`config.mk`:
```
export PLATFORM = asap7
export DESIGN_NAME = lcd_rx
export DESIGN_NICKNAME = d
export VERILOG_FILES = /design/src/rtl/lcd_pkg.sv /design/src/rtl/lcd_rx_sync.sv /design/src/rtl/lcd_rx.sv
export SDC_FILE = /design/constraint.sdc
export NUM_CORES = 1
export LEC_CHECK = 0
export BUFFER_PORTS_ARGS = -buffer_cell BUFx2_ASAP7_75t_R
export CORE_ASPECT_RATIO = 1.1
export CORE_UTILIZATION = 64
export CORNER = TC
export DETAILED_ROUTE_END_ITERATION = 8
export PLACE_DENSITY_LB_ADDON = 0.05
export RECOVER_POWER = 50
export SYNTH_ARGS = -nofsm -noshare
export SYNTH_HDL_FRONTEND = slang
export SYNTH_HIERARCHICAL = 1
export SYNTH_MINIMUM_KEEP_SIZE = 0
export SYNTH_SLANG_ARGS = --single-unit
```
`constraint.sdc`:
```
# times in ps, capacitances in fF
create_clock -name clk -period 1170 [get_ports clk]
set_input_delay 58.5 -clock clk [delete_from_list [all_inputs] [get_ports clk]]
set_output_delay 58.5 -clock clk [all_outputs]
set_load 0.5 [all_outputs]
```
`src/rtl/lcd_pkg.sv`:
```
`default_nettype none
// ============================================================================
// Package : lcd_pkg
// Desc    : Shared HD44780 instruction classes, bit positions and the
//           instruction classifier used by the LCD transmitter and receiver.
// Rev     : 1.0  initial release
// ============================================================================
package lcd_pkg;

    // Instruction class, selected by the highest set bit of an rs=0 byte
    typedef enum logic [3:0] {
        CMD_NONE    = 4'd0,
        CMD_CLEAR   = 4'd1,
        CMD_HOME    = 4'd2,
        CMD_ENTRY   = 4'd3,
        CMD_DISPLAY = 4'd4,
        CMD_SHIFT   = 4'd5,
        CMD_FUNC    = 4'd6,
        CMD_CGRAM   = 4'd7,
        CMD_DDRAM   = 4'd8
    } cmd_e;

    // Nibble phase of the 4-bit interface
    typedef enum logic [0:0] {
        PHASE_HI = 1'b0,
        PHASE_LO = 1'b1
    } phase_e;

    // Bit positions inside instruction bytes
    localparam int ENTRY_ID = 1;   // entry mode: increment/decrement
    localparam int DISP_D   = 2;   // display control: display on
    localparam int FUNC_DL  = 4;   // function set: 8-bit data length

    // Decode an instruction byte into its class, highest set bit wins
    function automatic cmd_e classify(input logic [7:0] b);
        cmd_e c;
        if (b[7])      c = CMD_DDRAM;
        else if (b[6]) c = CMD_CGRAM;
        else if (b[5]) c = CMD_FUNC;
        else if (b[4]) c = CMD_SHIFT;
        else if (b[3]) c = CMD_DISPLAY;
        else if (b[2]) c = CMD_ENTRY;
        else if (b[1]) c = CMD_HOME;
        else if (b[0]) c = CMD_CLEAR;
        else           c = CMD_NONE;
        return c;
    endfunction

endpackage
`default_nettype wire

```
`src/rtl/lcd_rx_sync.sv`:
```
`default_nettype none
// ============================================================================
// Module : lcd_rx_sync
// Desc   : Three-stage synchroniser for the asynchronous LCD bus. Flags the
//          falling edge of en and presents rs/data as seen while en was high.
// Rev    : 1.0  initial release
// ============================================================================
module lcd_rx_sync (
    input  logic       clk,
    input  logic       reset,
    input  logic       lcd_en,
    input  logic       lcd_rs,
    input  logic [3:0] lcd_data,
    output logic       fall,
    output logic       rs_s,
    output logic [3:0] nib_s
);

    logic       en_s1, en_s2, en_s3;
    logic [4:0] pay_s1, pay_s2, pay_s3;   // {rs, data}

    // Shift the bus through three flop stages; en resets low
    always_ff @(posedge clk) begin
        if (reset) begin
            en_s1  <= 1'b0;
            en_s2  <= 1'b0;
            en_s3  <= 1'b0;
            pay_s1 <= '0;
            pay_s2 <= '0;
            pay_s3 <= '0;
        end else begin
            en_s1  <= lcd_en;
            en_s2  <= en_s1;
            en_s3  <= en_s2;
            pay_s1 <= {lcd_rs, lcd_data};
            pay_s2 <= pay_s1;
            pay_s3 <= pay_s2;
        end
    end

    // s3 still holds the last en-high sample when s2 first shows en low,
    // so its payload is the value that was valid during the strobe
    assign fall  = en_s3 & ~en_s2;
    assign rs_s  = pay_s3[4];
    assign nib_s = pay_s3[3:0];

endmodule
`default_nettype wire

```
`src/rtl/lcd_rx.sv`:
```
`default_nettype none
// ============================================================================
// Module : lcd_rx
// Desc   : HD44780-compatible write-only receiver. Rebuilds bytes from the
//          4/8-bit LCD bus, decodes instructions, tracks the DDRAM address
//          counter and display state, and reports character writes.
// Rev    : 1.0  initial release
// ============================================================================
module lcd_rx
    import lcd_pkg::*;
#(
    parameter int unsigned BUSY_CYCLES  = 1,
    parameter int unsigned CLEAR_CYCLES = 2,
    parameter int unsigned CNT_W        = 16
) (
    input  logic       clk,
    input  logic       reset,
    input  logic       lcd_en,
    input  logic       lcd_rs,
    input  logic [3:0] lcd_data,
    output logic       wr_valid,
    output logic [6:0] wr_addr,
    output logic [7:0] wr_char,
    output logic       clear_pulse,
    output logic [6:0] cursor_addr,
    output logic       display_on,
    output logic       mode_4bit,
    output logic       busy,
    output logic       overrun
);

    localparam logic [CNT_W-1:0] BUSY_LOAD  = CNT_W'(BUSY_CYCLES);
    localparam logic [CNT_W-1:0] CLEAR_LOAD = CNT_W'(CLEAR_CYCLES);
    localparam logic [CNT_W-1:0] CNT_ONE    = CNT_W'(1);

    // Synchronised bus
    logic       fall;
    logic       rs_s;
    logic [3:0] nib_s;

    // Internal state and next-state values
    phase_e           phase,  phase_nx;
    logic [3:0]       hi_nib, hi_nib_nx;
    logic             inc,    inc_nx;
    logic             cg_sel, cg_sel_nx;
    logic [CNT_W-1:0] busy_cnt, busy_cnt_nx;

    logic       wr_valid_nx;
    logic [6:0] wr_addr_nx;
    logic [7:0] wr_char_nx;
    logic       clear_pulse_nx;
    logic [6:0] cursor_addr_nx;
    logic       display_on_nx;
    logic       mode_4bit_nx;
    logic       overrun_nx;

    // Byte assembly
    logic       byte_done;
    logic [7:0] byte_val;
    cmd_e       cmd;

    lcd_rx_sync u_sync (
        .clk      (clk),
        .reset    (reset),
        .lcd_en   (lcd_en),
        .lcd_rs   (lcd_rs),
        .lcd_data (lcd_data),
        .fall     (fall),
        .rs_s     (rs_s),
        .nib_s    (nib_s)
    );

    // A strobe completes a byte in 8-bit mode, or on the low nibble in 4-bit mode
    assign byte_done = fall & (~mode_4bit | (phase == PHASE_LO));
    assign byte_val  = mode_4bit ? {hi_nib, nib_s} : {nib_s, 4'h0};
    assign cmd       = classify(byte_val);

    // Next-state: nibble phase, instruction decode, data writes and busy timer
    always_comb begin
        phase_nx       = phase;
        hi_nib_nx      = hi_nib;
        inc_nx         = inc;
        cg_sel_nx      = cg_sel;
        cursor_addr_nx = cursor_addr;
        display_on_nx  = display_on;
        mode_4bit_nx   = mode_4bit;
        overrun_nx     = overrun;
        wr_valid_nx    = 1'b0;
        wr_addr_nx     = wr_addr;
        wr_char_nx     = wr_char;
        clear_pulse_nx = 1'b0;
        busy_cnt_nx    = (busy_cnt != '0) ? (busy_cnt - CNT_ONE) : '0;

        // Any strobe arriving while busy is flagged but still processed
        if (fall && busy) begin
            overrun_nx = 1'b1;
        end

        // First half of a 4-bit transfer: hold the high nibble only
        if (fall && mode_4bit && (phase == PHASE_HI)) begin
            hi_nib_nx = nib_s;
            phase_nx  = PHASE_LO;
        end

        if (byte_done) begin
            phase_nx    = PHASE_HI;
            busy_cnt_nx = BUSY_LOAD;
            if (rs_s) begin
                // Data byte: CGRAM writes are swallowed but still move the cursor
                if (!cg_sel) begin
                    wr_valid_nx = 1'b1;
                    wr_addr_nx  = cursor_addr;
                    wr_char_nx  = byte_val;
                end
                cursor_addr_nx = inc ? (cursor_addr + 7'd1) : (cursor_addr - 7'd1);
            end else begin
                case (cmd)
                    CMD_CLEAR: begin
                        cursor_addr_nx = '0;
                        inc_nx         = 1'b1;
                        clear_pulse_nx = 1'b1;
                        busy_cnt_nx    = CLEAR_LOAD;
                    end
                    CMD_HOME: begin
                        cursor_addr_nx = '0;
                        busy_cnt_nx    = CLEAR_LOAD;
                    end
                    CMD_ENTRY: begin
                        inc_nx = byte_val[ENTRY_ID];
                    end
                    CMD_DISPLAY: begin
                        display_on_nx = byte_val[DISP_D];
                    end
                    CMD_FUNC: begin
                        // Phase is already back at HI, so a width change
                        // always starts cleanly on a high nibble
                        mode_4bit_nx = ~byte_val[FUNC_DL];
                    end
                    CMD_CGRAM: begin
                        cg_sel_nx = 1'b1;
                    end
                    CMD_DDRAM: begin
                        cursor_addr_nx = byte_val[6:0];
                        cg_sel_nx      = 1'b0;
                    end
                    default: begin
                        // shift commands and null bytes only occupy the bus
                    end
                endcase
            end
        end
    end

    // State and output registers
    always_ff @(posedge clk) begin
        if (reset) begin
            phase       <= PHASE_HI;
            hi_nib      <= '0;
            inc         <= 1'b1;
            cg_sel      <= 1'b0;
            busy_cnt    <= '0;
            wr_valid    <= 1'b0;
            wr_addr     <= '0;
            wr_char     <= '0;
            clear_pulse <= 1'b0;
            cursor_addr <= '0;
            display_on  <= 1'b0;
            mode_4bit   <= 1'b0;
            busy        <= 1'b0;
            overrun     <= 1'b0;
        end else begin
            phase       <= phase_nx;
            hi_nib      <= hi_nib_nx;
            inc         <= inc_nx;
            cg_sel      <= cg_sel_nx;
            busy_cnt    <= busy_cnt_nx;
            wr_valid    <= wr_valid_nx;
            wr_addr     <= wr_addr_nx;
            wr_char     <= wr_char_nx;
            clear_pulse <= clear_pulse_nx;
            cursor_addr <= cursor_addr_nx;
            display_on  <= display_on_nx;
            mode_4bit   <= mode_4bit_nx;
            busy        <= (busy_cnt_nx != '0);
            overrun     <= overrun_nx;
        end
    end

endmodule
`default_nettype wire

```
==> results of run 1 <==
-- worst paths after layout --
path                                    start                           to  slack (ps)
setup reg to reg       mode_4bit$_SDFFE_PP0P_  cursor_addr[1]$_SDFFE_PP0P_         740
hold / removal                         lcd_en      u_sync/en_s1$_SDFF_PP0_           5
setup / recovery       mode_4bit$_SDFFE_PP0P_  cursor_addr[1]$_SDFFE_PP0P_         740
hold reg to reg   u_sync/pay_s2[3]$_SDFF_PP0_  u_sync/pay_s3[3]$_SDFF_PP0_          48
-- state kept, by name, indices dropped and copies added (netlist names), 4 cells and up --
signal         flops
u_sync/pay_s1      5
busy_cnt          16
cursor_addr        7
u_sync/pay_s2      5
wr_char            8
hi_nib             4
u_sync/pay_s3      5
wr_addr            7
-- kinds of logic (layout without fill, tap and decap cells) --
group                    Yosys count  after routing
AND/OR/NAND/NOR                  131            131
XOR/XNOR                          14             14
flip-flops                        69             69
buffers and inverters             70            107
adder cells (fa/ha/maj)            3              3
AO/OA/AOI/OAI                     84             84
-- metrics by stage --
stage,std cells,utilization (%)
3_3_place_gp,453,69.99
5_1_grt,474,74.11
3_5_place_dp,453,69.99
6_report,474,74.11
2_1_floorplan,371,-
4_1_cts,469,73.62
-- synth_stat cells --
library cell  instances
NOR2x1               27
XOR2x2                7
XNOR2x2               7
AND5x1                3
OAI21x1               4
NAND2x1              25
OR4x1                 9
AND3x1               12
OA21x2               16
AO21x1               16
OR5x1                 1
MAJx2                 1
AND4x1                4
AOI211x1              4
AOI21x1              10
BUFx2                17
AO22x1                1
BUFx6f                2
INVx1                51
FAx1                  2
AO221x1               1
AND5x2                1
OR3x1                 8
AO32x1                1
AND2x2               24
DFFHQNx1             69
NOR3x1                5
AND4x2                3
AO31x2                1
OA211x2              30
OR2x2                 9
-- critical path: cells and delay by family, from the launching register on --
family / cells / cell delay [ps]
buf+inv: 1 / 79
compound gates: 3 / 113
flops: 1 / 102
simple gates: 3 / 120
-- layer usage --
metal / GRT usage [%] / vias up / wire length [µm]
M2: 17.10 / 1593 / 289
M6: 0 / 0 / 0
M3: 17.72 / 169 / 392
M4: 2.631 / 34 / 66
M5: 3.721 / 0 / 29
M1: - / 1303 / -
M7: 0 / - / 0
-- power groups by stage --
stage,combinational [µW],sequential (µW),clock (µW)
final,60.1,88.2,56.3
after global routing,62.4,88.8,58.7
after floorplan,57.0,90.5,0
after CTS,59.9,88.2,56.4
after global placement,59.1,91.4,0
after detailed placement,59.5,91.5,0
-- layout make-up --
class                      count  area, µm²
sequential                    69      20.12
multi-input combinational    232      24.70
clock inverter                 5      1.137
tap                           66      1.925
clock buffer                  11      1.531
inverter                      51      2.231
fill                         397      19.06
timing repair buffer          40      2.916
==> results.toml, run 1 <==
[yosys]
synth_area_per_cell_um2 = 0.1309
synth_seq_cells = 69
synth_comb_area_leader = "simple AND/OR/NAND/NOR gates"
seq_area_frac_synth_pct = 41.42
synth_area_um2 = 48.58
synthAdderAreaFrac_pct = 1.110
synth_warnings = 33
yosysTopAreaCell = "DFFHQNx1"
synth_xor_xnor_area_share_pct = 4.622
synth_compound_area_share_pct = 19.54
yosys.area_share.simple_pct = 25.57
synth.net_count = 381
ys_types = 31
synth_cells = 371
synth_area_leaders = "DFFHQNx1 41%, OA211x2 7.2%, NOR2x1 4.9%"
synth_top_cell_area_share_pct = 41.42

[drt]
route.vias.total = 3099
wire_per_inst_um = 1.641
post-route-drc-count = 0
antenna_left = 0
drt_pre_antenna_iters = 3
drt_iter0_drc = 78
drt_wl_total_um = 778
vias_per_cell = 6.538

[worst_setup_path]
cp_max_fo = 15
cp.required_ps = 1225
worst_setup_path_end_kind = "register"
critPathLaunchType = "register"
crit_type = "register to register"
ff2ff_path_depth = 7
critPathArrivalTime_ps = 485
path_cells = "INVx1, NAND2x1, AND2x2, OR4x1, AOI21x1, OA211x2, OA21x2"
cpPeakStageDelay_ps = 102
cp_slowest_cell = "DFFHQNx1"

[floorplan]
initial_utilization_pct = 65.99
rows = 33
die_x_um = 10.31
ios = 36
dieHeight_um = 11.14
die_area_um2 = 114.8
coreArea_um2 = 73.61

[hold_path]
hold_depth = 2
hp-class = "input pin to register"

[finish]
final_design_area_no_fill_um2 = 54.56
drive_gt1_share_pct = 37.99
nets = 413
final_common_cell = "DFFHQNx1"
diodes = 0
area_growth_pct = 12.30
layout_common_cells = "69 x DFFHQNx1, 51 x INVx1, 49 x BUFx2"

[sta]
slew_viol_final = 0
hold_slack_ps = 4.846
max_freq_ghz = 2.323
setup_ws_ps = 739.5
period_share_pct = 36.79
setup_viol = 0
fin_crit_ps = 430.5
hold_viol = 0
finalSetupTns_ps = 0
worst_pin_slew_ps = 184.2
skew_ps = 7.159
slew_headroom_pct = 42.44
rsz0062_at_grt = "no"

[pwr]
sw_frac_of_total_pct = 30.56
combPwrFrac_pct = 29.4
netSwitchingPower_uw = 62.53
p_seq_share_pct = 43.1
ir_worst_vdd_uv = 1100
p_clk_share_pct = 27.5
power.total_uw = 204.6
pwr_density_cell_nw_per_um2 = 3750
intPower_uw = 142.0
leakagePower_uw = 0.05120

[grt]
grt_pass1_wl_um = 1269
grt_use_total_pct = 8.457
grt_max_degree = 34
gr-total-overflow = 0
grt_pass1_vias = 2909

[run_status]
status = "completed"

[clocking]
numClockSinks = 69
cts_tree = "done"
cts_resized = 0
clk_pin_slew_ps = 38
cts-root-buf = "BUFx2"
postCtsSetupBuffers = 0
holdBufCountCts = 0
cts_made_buffers = 9
h-tree-depth = 3
clockBufferDepth = 2
worstSkewPairLatency_ps = 66

[placement]
dp_hpwl_um = 569.3
io_buffers = 35
dpl_worst_slack_ps = 749.7
routabilityCongestion = 0.5820
placed_cell_area_um2 = 51.53

[flow_run]
maxCapViolations = 0
(Power assumes the default switching activity.)
==> run 2, diff against run 1 <==
Settings changed: CORE_UTILIZATION 64 to 59.
Clock period 1170 ps to 430 ps, I/O delays scaled along.
==> run 2 against run 1 <==
Net effect:
- clock-buffer cell count decreased by 1
- clock power increased by 130%
- cell count increased by 4.0%
- first-iteration DRC count decreased by 32%
==> results.toml, run 2 (same netlist as run 1, synthesis figures left out) <==
[run_status]
status = "completed"

[sta]
setup_viol = 0
skew_ps = 6.786
worst_pin_slew_ps = 178.3
hold_viol = 0
slew_viol_final = 0
fin_crit_ps = 388.0
max_freq_ghz = 2.578
slew_headroom_pct = 44.29
rsz0062_at_grt = "no"
period_share_pct = 90.22
finalSetupTns_ps = 0

[floorplan]
die_area_um2 = 122.7
initial_utilization_pct = 61.64
coreArea_um2 = 78.82
ios = 36
die_x_um = 10.65
rows = 34
dieHeight_um = 11.52

[finish]
final_cells = 493
drive_gt1_share_pct = 40.47
diodes = 0
largest_reg_flops = 16
final_common_cell = "DFFHQNx1"
top_register = "busy_cnt"
top_regs = "busy_cnt: 16 flops, wr_char: 8 flops"
area_growth_pct = 13.95
layout_common_cells = "69 x DFFHQNx1, 63 x BUFx2, 51 x INVx1"
nets = 430

[drt]
drt_pre_antenna_iters = 4
vias_per_cell = 6.422
route.vias.total = 3166
wire_per_inst_um = 1.600
post-route-drc-count = 0
antenna_left = 0
drt_wl_total_um = 789
drt_iter0_drc = 53

[grt]
grt_max_degree = 33
grt_pass1_wl_um = 1300
grt_use_total_pct = 8.011
gr-total-overflow = 0
grt_pass1_vias = 2967

[clocking]
cts_resized = 0
cts_made_buffers = 9
clockBufferDepth = 2
worstSkewPairLatency_ps = 65
cts_tree = "done"
numClockSinks = 69
cts-root-buf = "BUFx2"
clk_pin_slew_ps = 41
h-tree-depth = 3

[pwr]
intPower_uw = 366.6
combPwrFrac_pct = 30.9
p_clk_share_pct = 24.5
pwr_density_cell_nw_per_um2 = 9706
leakagePower_uw = 0.05224
netSwitchingPower_uw = 170.7
sw_frac_of_total_pct = 31.77
p_seq_share_pct = 44.6
ir_worst_vdd_uv = 2695

[hold_path]
whs_endpoint = "u_sync/pay_s1[3]$_SDFF_PP0_"
hp-class = "input pin to register"
min_from = "lcd_data[3]"
hold_depth = 5

[worst_setup_path]
cp.required_ps = 496
critPathArrivalTime_ps = 454
cp_max_fo = 5
r2r_start = "inc$_SDFFE_PP1P_"
rr_endpoint = "cursor_addr[5]$_SDFFE_PP0P_"
worst_setup_path_end_kind = "register"
critPathLaunchType = "register"
r2r_slack_ps = 42
crit_type = "register to register"
ff2ff_path_depth = 11

[flow_run]
maxCapViolations = 0

[placement]
io_buffers = 35
place_inst = 459
routabilityCongestion = 0.5883
dp_hpwl_um = 566.9
-- run 2: what timing repair did --
| item | 4_1_cts | 5_1_grt |
|---|---|---|
| setup buffers | 0 | 0 |
| hold buffers | 17 | 1 |
| endpoints found under the hold margin | 6 | 1 |
-- run 2: how the worst max path moves through the flow --
stage | start | cells after the start | slack [ps] | end
2_1_floorplan | inc$_SDFFE_PP1P_ | 12 | 49 | cursor_addr[5]$_SDFFE_PP0P_
3_3_place_gp | inc$_SDFFE_PP1P_ | 11 | 63 | cursor_addr[5]$_SDFFE_PP0P_
3_5_place_dp | inc$_SDFFE_PP1P_ | 11 | 52 | cursor_addr[5]$_SDFFE_PP0P_
4_1_cts | inc$_SDFFE_PP1P_ | 11 | 47 | cursor_addr[5]$_SDFFE_PP0P_
5_1_grt | inc$_SDFFE_PP1P_ | 11 | 28 | cursor_addr[5]$_SDFFE_PP0P_
6_report | inc$_SDFFE_PP1P_ | 11 | 42 | cursor_addr[5]$_SDFFE_PP0P_
-- run 2: worst max-delay path, cell delays in order, from the launching register on --
cell and delay [ps]:
DFFHQNx1 61, INVx1 29, FAx1 38, INVx1 31, FAx1 43, INVx1 15, OR4x1 38, AND2x2 22
XNOR2x2 28, AOI211x1 16, OA211x2 43, AO21x1 22
-- run 2: power by group through the flow --
stage | Sequential, µW | Combinational, µW | Clock [µW]
2_1_floorplan | 246 | 155 | 0
3_3_place_gp | 248 | 162 | 0
3_5_place_dp | 249 | 163 | 0
4_1_cts | 240 | 166 | 133
5_1_grt | 241 | 173 | 138
6_report | 240 | 166 | 131
-- run 2: metal layers --
metal  routed length, µm  part of all wire [%]  global-route usage [%]  vias up
M1                     -                     -                       -     1337
M2                   304                    39                   17.25     1665
M3                   395                    50                   16.59      142
M4                    70                   8.9                   2.510       22
M5                    18                   2.3                   2.610        0
M6                     0                     0                       0        0
M7                     0                     0                       0        -
-- run 2: area by class of cell --
class	instances	area, µm²
multi-input combinational	232	24.70
fill	434	23.46
sequential	69	20.12
timing repair buffer	57	4.199
inverter	51	2.231
tap	68	1.983
clock buffer	10	1.094
clock inverter	6	1.035
-- run 2: stage by stage --
| step | hold slack, ps | setup slack, ps | power, µW | utilization (%) | area [µm²] |
|---|---|---|---|---|---|
| after floorplan | 17.00 | 48.56 | 401.3 | - | 48.58 |
| after global placement | 44.06 | 62.75 | 410.1 | 65.89 | 51.93 |
| after detailed placement | 44.19 | 51.78 | 411.9 | 65.89 | 51.93 |
| after CTS | 0.5401 | 46.95 | 538.5 | 70.16 | 55.30 |
| after global routing | 14.52 | 28.29 | 552.2 | 70.24 | 55.36 |
| final | 17.85 | 42.04 | 537.3 | 70.24 | 55.36 |
